===== src/rtl/cpu_pkg.sv =====
// Shared encodings for the control/decode stage: opcodes, ALU codes, FSM states, field positions.
package cpu_pkg;

  localparam logic [7:0] OP_LOADI = 8'h00;
  localparam logic [7:0] OP_MOV   = 8'h01;
  localparam logic [7:0] OP_ADD   = 8'h02;
  localparam logic [7:0] OP_SUB   = 8'h03;
  localparam logic [7:0] OP_AND   = 8'h04;
  localparam logic [7:0] OP_OR    = 8'h05;

  localparam logic [2:0] ALU_FWD = 3'b000;
  localparam logic [2:0] ALU_ADD = 3'b001;
  localparam logic [2:0] ALU_AND = 3'b010;
  localparam logic [2:0] ALU_OR  = 3'b011;

  localparam int OPC_LSB  = 24;
  localparam int DST_LSB  = 16;
  localparam int SRC1_LSB = 8;
  localparam int SRC2_LSB = 0;
  localparam int REG_W    = 3;

  typedef enum logic [2:0] {
    ST_IDLE      = 3'd0,
    ST_FETCH     = 3'd1,
    ST_DECODE    = 3'd2,
    ST_EXECUTE   = 3'd3,
    ST_WRITEBACK = 3'd4
  } state_t;

  typedef struct packed {
    logic [2:0] aluop;
    logic       neg_sel;
    logic       imm_sel;
    logic       legal;
  } dec_t;

endpackage


===== src/rtl/instr_decoder.sv =====
// Combinational opcode decode into ALU controls and a legality flag.
module instr_decoder
  import cpu_pkg::*;
(
  input  logic [7:0] opcode_i,
  output dec_t       dec_o
);

  always_comb begin
    dec_o = '0;
    case (opcode_i)
      OP_LOADI: begin dec_o.legal = 1'b1; dec_o.aluop = ALU_FWD; dec_o.imm_sel = 1'b1; end
      OP_MOV:   begin dec_o.legal = 1'b1; dec_o.aluop = ALU_FWD; end
      OP_ADD:   begin dec_o.legal = 1'b1; dec_o.aluop = ALU_ADD; end
      OP_SUB:   begin dec_o.legal = 1'b1; dec_o.aluop = ALU_ADD; dec_o.neg_sel = 1'b1; end
      OP_AND:   begin dec_o.legal = 1'b1; dec_o.aluop = ALU_AND; end
      OP_OR:    begin dec_o.legal = 1'b1; dec_o.aluop = ALU_OR;  end
      default:  dec_o = '0;
    endcase
  end

endmodule


===== src/rtl/cpu_ctrl_fsm.sv =====
// Fetch/decode/execute/writeback sequencer feeding the 8x8 register file and ALU controls.
// Decode fields are latched at capture and held until the next instruction's capture.
module cpu_ctrl_fsm
  import cpu_pkg::*;
#(
  parameter int unsigned EXEC_CYCLES = 2,
  parameter logic [31:0] PC_RESET    = 32'h0000_0000,
  parameter logic [31:0] PC_STEP     = 32'd4
) (
  input  logic        CLK,
  input  logic        RESET,
  input  logic        STALL,
  input  logic [31:0] INSTRUCTION,
  input  logic        INSTR_VALID,
  output logic        INSTR_REQ,
  output logic [31:0] PC,
  output logic [2:0]  INADDRESS,
  output logic [2:0]  OUT1ADDRESS,
  output logic [2:0]  OUT2ADDRESS,
  output logic        WRITE,
  output logic [2:0]  ALUOP,
  output logic        NEG_SEL,
  output logic        IMM_SEL,
  output logic [7:0]  IMM,
  output logic        ILLEGAL,
  output logic        BUSY
);

  localparam logic [3:0] EXEC_LOAD = 4'(EXEC_CYCLES - 1);

  state_t      state_q, state_d;
  logic [3:0]  cnt_q, cnt_d;
  logic [31:0] pc_q, pc_d;
  logic [2:0]  dst_q, src1_q, src2_q;
  logic [7:0]  imm_q;
  dec_t        dec_q, dec_w;
  logic        capture;
  logic        unused_fields;

  instr_decoder u_dec (
    .opcode_i (INSTRUCTION[OPC_LSB +: 8]),
    .dec_o    (dec_w)
  );

  assign capture       = (state_q == ST_FETCH) && INSTR_VALID;
  assign unused_fields = ^{INSTRUCTION[DST_LSB+REG_W +: 5], INSTRUCTION[SRC1_LSB+REG_W +: 5]};

  // STALL gates every register; RESET overrides it.
  always_ff @(posedge CLK) begin
    if (RESET) begin
      state_q <= ST_IDLE;
      cnt_q   <= '0;
      pc_q    <= PC_RESET;
      dst_q   <= '0;
      src1_q  <= '0;
      src2_q  <= '0;
      imm_q   <= '0;
      dec_q   <= '0;
    end else if (!STALL) begin
      state_q <= state_d;
      cnt_q   <= cnt_d;
      pc_q    <= pc_d;
      if (capture) begin
        dst_q  <= INSTRUCTION[DST_LSB  +: REG_W];
        src1_q <= INSTRUCTION[SRC1_LSB +: REG_W];
        src2_q <= INSTRUCTION[SRC2_LSB +: REG_W];
        imm_q  <= INSTRUCTION[SRC2_LSB +: 8];
        dec_q  <= dec_w;
      end
    end
  end

  always_comb begin
    state_d = state_q;
    cnt_d   = cnt_q;
    pc_d    = pc_q;
    case (state_q)
      ST_IDLE:  state_d = ST_FETCH;
      ST_FETCH: if (INSTR_VALID) state_d = ST_DECODE;
      ST_DECODE: begin
        if (dec_q.legal) begin
          state_d = ST_EXECUTE;
          cnt_d   = EXEC_LOAD;
        end else begin
          state_d = ST_FETCH;
          pc_d    = pc_q + PC_STEP;
        end
      end
      ST_EXECUTE: begin
        if (cnt_q == 4'd0) state_d = ST_WRITEBACK;
        else               cnt_d   = cnt_q - 4'd1;
      end
      ST_WRITEBACK: begin
        state_d = ST_FETCH;
        pc_d    = pc_q + PC_STEP;
      end
      default: state_d = ST_IDLE;
    endcase
  end

  always_comb begin
    INSTR_REQ = (state_q == ST_FETCH);
    WRITE     = (state_q == ST_WRITEBACK);
    ILLEGAL   = (state_q == ST_DECODE) && !dec_q.legal;
    BUSY      = (state_q != ST_IDLE);
  end

  assign PC          = pc_q;
  assign INADDRESS   = dst_q;
  assign OUT1ADDRESS = src1_q;
  assign OUT2ADDRESS = src2_q;
  assign ALUOP       = dec_q.aluop;
  assign NEG_SEL     = dec_q.neg_sel;
  assign IMM_SEL     = dec_q.imm_sel;
  assign IMM         = imm_q;

endmodule

===== config.mk =====
export PLATFORM = ihp-sg13g2
export DESIGN_NAME = cpu_ctrl_fsm
export DESIGN_NICKNAME = d
export VERILOG_FILES = /design/src/rtl/cpu_pkg.sv /design/src/rtl/instr_decoder.sv /design/src/rtl/cpu_ctrl_fsm.sv
export SDC_FILE = /design/constraint.sdc
export NUM_CORES = 1
export LEC_CHECK = 0
export ABC_AREA = 1
export BUFFER_PORTS_ARGS = -buffer_cell sg13g2_buf_4
export CORE_AREA = 25 25 126 129
export CTS_CLUSTER_DIAMETER = 40
export DETAILED_ROUTE_END_ITERATION = 12
export DIE_AREA = 0 0 151 154
export PLACE_DENSITY = 0.78
export SYNTH_ARGS = -nofsm -noshare
export SYNTH_HDL_FRONTEND = slang
export SYNTH_SLANG_ARGS = --single-unit

===== constraint.sdc =====
create_clock -name CLK -period 3.8 [get_ports CLK]
set_input_delay 0.19 -clock CLK [delete_from_list [all_inputs] [get_ports CLK]]
set_output_delay 0.19 -clock CLK [all_outputs]
set_load 0.005 [all_outputs]

Word level (Yosys, flattened, before mapping) --
Index checks and enable logic that the tools add are counted.
Storage, ports and cells: flip-flop bits (word level) 62, logic and storage cells 57
Cells by class: add/sub/neg operators 2, equality and inequality tests 14, muxes and demuxes 13, bitwise gates (word level) 1, reductions and logical operators 16
Operators by type and width (count):
- one-hot mux 32 bit (2 select lines) | 1
- adder 32 x 3 -> 32 bit (second input constant) | 1
- two-way mux 32 bit | 1
- equality test 8 x 2 -> 1 bit (second input constant) | 2
- equality test 8 x 3 -> 1 bit (second input constant) | 2
- one-hot mux 3 bit (4 select lines) | 1
- inequality test 2 bit (second input constant) | 5
- equality test 8 x 1 -> 1 bit (second input constant) | 1
- zero test 8 bit | 1
- two-way mux 4 bit | 2
- one-hot mux 4 bit (2 select lines) | 1
- equality test 3 x 2 -> 1 bit (second input constant) | 2
- two-way mux 3 bit | 2
- one-hot mux 2 bit (3 select lines) | 1
- AND reduction 3 bit | 2
- OR reduction 6 bit | 1
- zero test 4 bit | 1
- AND reduction 4 bit | 1
- nonzero test 2 bit | 2
- OR reduction 2 bit | 2
- subtractor 4 x 1 -> 4 bit (second input constant) | 1
- equality test 3 x 1 -> 1 bit (second input constant) | 1
- equality test 3 bit (second input constant) | 1
- zero test 3 bit | 1
- other kinds (7) | 10

Logic depth before layout (Yosys ltp) --
depth in word-level cells 3, gate-level depth with buffers 16, mapped depth without buffers 16

Cells and area by module --
From an unflattened synthesis, not the netlist that was laid out.
Second synthesis, totals: cells, all modules 329, area, all modules 5002.3 µm²
Modules (own cells, without submodules):
- cpu_ctrl_fsm | times used 1, cells each 312, area each 4846.2 µm², sequential area each 2792.4 µm²
- instr_decoder | times used 1, cells each 17, area each 156.0 µm², sequential area each 0.0 µm²

Worst setup path after synthesis --
OpenSTA, ideal clock, no wires.
kind flip-flop to flip-flop, start register state_q[2], end register pc_q[29] (netlist: PC[29]), setup time 0.119 ns, arrival time 1.779 ns, data required time 3.681 ns, slack 1.902 ns, stages on the path, launching flop included 16, buffers on the path 0, clock period less this slack 1.898 ns, path through dfrbpq_1 > nor2_2 > nand3_1 > nand2_2 > nand2_2 > nor3_2 > nand4_1 > nor3_2 > nand4_1 > nor3_2 > nand4_1 > nor3_2 > nand2_2 > nor2b_2 > nor2_2 > nor2_2
Between the ends: word-level cells in the longest chain between the ends 3, elaborated cells on any way between the ends 6
Ends and longest elaborated chain:
- from (decl) | line cpu_ctrl_fsm.sv:31 | state_t state_q, state_d;
- from (signal assigned) | line cpu_ctrl_fsm.sv:60 | state_q <= state_d;
- equality test 3 x 2 -> 1 bit / equality test 3 bit (equally long branches) | line cpu_ctrl_fsm.sv:77 | case (state_q)
- inequality test 2 bit (no line) / nonzero test 2 bit (equally long branches)
- AND reduction 3 bit (no line)
- to (signal assigned) | line cpu_ctrl_fsm.sv:62 | pc_q <= pc_d;
- to (decl) | line cpu_ctrl_fsm.sv:33 | logic [31:0] pc_q, pc_d;
Parallel ways exist; a longest one is shown, timed or not. A chain may end at the register's enable or synchronous reset.

Final worst setup path --
Same ends and word-level chain as after synthesis.

==> results.sh <==
export IMPL_cts_tree="done"
export IMPL_final_area_sq_um=6640
export IMPL_via_count=2354
export IMPL_mostFrequentLayoutCells="buf_4 (89), dfrbpq_1 (56), tiehi (56), inv_1 (51), nor3_1 (38)"
export IMPL_ctsHoldBuffers=0
export IMPL_drc=0
export IMPL_holdPathStages=2
export IMPL_post_route_period_util_pct=58.0
export IMPL_period_needed_ps=2210
export IMPL_status="finished, final reports clean"
export IMPL_critical_path_endpoint_type="flip-flop"
export IMPL_worst_setup_path_start_kind="flip-flop"
export IMPL_drt_iter0_drc=118
export IMPL_leakagePower_nw=258
export IMPL_routed_wl_mm=9.74
export IMPL_min_from="RESET"
export IMPL_setup_tns_ps=0
export IMPL_r2r_slack_ps=1590
export IMPL_final_nets=504
export IMPL_grt_max_degree=9
export IMPL_max_cap_viol_count=0
export IMPL_critPathKind="reg2reg"
export IMPL_cts_resized=0
export IMPL_fmax_ghz=0.453
export IMPL_grt_pass1_vias=2426
export IMPL_grt_pass1_wl_mm=15.6
export IMPL_crit_required_ps=3910
export IMPL_dp_hpwl_mm=8.26
export IMPL_r2r_start="state_q[2]$_SDFFE_PP0P_"
export IMPL_cts_buffer_depth=2
export IMPL_cts_buffers=9
export IMPL_holdPathEnd="PC[11]$_SDFFE_PP0P_"
export IMPL_nWellTaps=0
export IMPL_peakVddDrop_uv=2140
export IMPL_cp_max_fo=6
export IMPL_routedWlPerCell_microns=20.9
export IMPL_fin_skew_ps=4.70
export IMPL_synth_cells=326
export IMPL_cts_sinks=56
export IMPL_htreeDepth=3
export IMPL_core_area_sq_um=10200
export IMPL_synth_cell_types=29
export IMPL_root_buffer="buf_4"
export IMPL_diodes=0
export IMPL_reg2reg_to="PC[29]$_SDFFE_PP0P_"
export IMPL_antenna_found_initial=0
export IMPL_final_common_cell="buf_4"
export IMPL_via_per_inst=5.05
export IMPL_worst_r2r_cell_count=15
export IMPL_relSlewSlack_pct=84.1
export IMPL_tightest_slew_ps=399
export IMPL_holdCritPathClass="in2reg"
export IMPL_powerDensity_nw_per_um2=163
export IMPL_fp_row_count=27
export IMPL_post_cts_setup_buffers=0
export IMPL_port_buffer_count=80
export IMPL_insertion_delay_ps=230
export IMPL_grt_usage_pct=6.01
export IMPL_seq_area_frac_synth_pct=55.0
export IMPL_drive_gt1_share_pct=22.5
export IMPL_ant_nets=0
export IMPL_final_setup_viol_count=0
export IMPL_avgSynthCellArea_sq_um=15.3
export IMPL_clk_pin_slew_ps=50
export IMPL_die_x_microns=151
export IMPL_place_gp_congestion=0.539
export IMPL_place_area_sq_um=6510
export IMPL_synth_area_sq_um=4980
export IMPL_hold_violations=0
export IMPL_yosysWarnings=1
export IMPL_die_h_microns=154
export IMPL_io_pins=94
export IMPL_gr_total_overflow=0
export IMPL_worstPathArrival_ps=2320
export IMPL_synth_seq_cells=56
export IMPL_die_area_sq_um=23300
export IMPL_area_growth_syn_to_layout_pct=33.2
export IMPL_drv_fanout=0
export IMPL_dr_pass1_iters=4
export IMPL_drv_slew=0
export IMPL_start_util_pct=48.7
export IMPL_rsz0062_at_grt="no"
==> how the worst max path moves through the flow <==
stage                                  startpoint             endpoint  slack [ps]  cells past startpoint
after floorplan           state_q[2]$_SDFFE_PP0P_  PC[29]$_SDFFE_PP0P_        1900                     15
after global placement    state_q[2]$_SDFFE_PP0P_  PC[29]$_SDFFE_PP0P_        1630                     15
after detailed placement  state_q[2]$_SDFFE_PP0P_  PC[29]$_SDFFE_PP0P_        1580                     15
after CTS                 state_q[2]$_SDFFE_PP0P_  PC[29]$_SDFFE_PP0P_        1560                     15
after global routing      state_q[2]$_SDFFE_PP0P_  PC[29]$_SDFFE_PP0P_        1210                     15
final                     state_q[2]$_SDFFE_PP0P_  PC[29]$_SDFFE_PP0P_        1590                     15
==> synth_stat cells, drive strengths merged <==
cell type	count	area (sq um)
or2	1	9.07
a21oi	27	245
nor3	44	443
nand3	7	63.5
and2	4	36.3
dfrbpq	56	2740
o21ai	23	209
nor2	39	294
tielo	1	7.26
nand2b	2	18.1
and3	3	38.1
inv	54	307
nand3b	1	12.7
nand4	11	120
nor4	1	10.9
a21o	1	12.7
nand2	25	192
buf	17	131
a221oi	1	14.5
a22oi	2	21.7
tiehi	1	7.26
nor2b	5	49.0
==> kinds of logic after synthesis <==
| group | share of synthesized area [%] |
|---|---|
| other | 0.291 |
| and+or+nand+nor | 25.8 |
| buffers and inverters | 8.77 |
| DFF | 55.0 |
| AOI/OAI and AO/OA | 10.1 |
==> registers in the layout, summed over array words and instances, names as in the netlist, 2 cells and up <==
name and count:
INADDRESS 3, IMM 6, state_q 3, OUT1ADDRESS 3, OUT2ADDRESS 2, cnt_q 4, PC 30, ALUOP 2
==> worst max-delay path, cell delays in order (launching register included) <==
cell,delay [ps]
dfrbpq_1,230
nor2_2,100
nand3_1,150
nand2_2,60
nand2_2,100
nor3_2,150
nand4_1,180
nor3_2,160
nand4_1,180
nor3_2,150
nand4_1,170
nor3_2,200
nand2_2,90
nor2b_2,70
nor2_2,40
nor2_2,50
==> cell type report <==
| cell class | count | area, sq um |
|---|---|---|
| Tie cell | 59 | 428 |
| Fill cell | 547 | 3600 |
| Clock buffer | 9 | 131 |
| Inverter | 54 | 307 |
| Timing Repair Buffer | 91 | 1240 |
| Sequential cell | 56 | 2740 |
| Multi-Input combinational cell | 197 | 1790 |
==> stage by stage <==
stage,power (mW),std cells,setup WS [ps],hold WS [ps],util [%]
2_1_floorplan,0.855,383,1900,256,-
3_3_place_gp,0.891,457,1630,266,63.6
3_5_place_dp,0.893,457,1580,272,63.6
4_1_cts,1.09,466,1560,107,64.8
5_1_grt,1.12,466,1210,94.5,64.8
6_report,1.08,466,1590,119,64.8
==> per-layer routing <==
metal / vias to the layer above / GRT usage (%) / routed length, microns
Metal5: - / 0 / 2
Metal4: 2 / 0 / 106
Metal3: 24 / 10.0 / 4700
Metal2: 1005 / 14.4 / 4930
Metal1: 1323 / - / -
==> where the power goes <==
part	switching (mW)	internal (mW)
Clock	0.116	0.0874
Combinational	0.0342	0.0331
Sequential	0.00561	0.808
(Power assumes the default switching activity.)
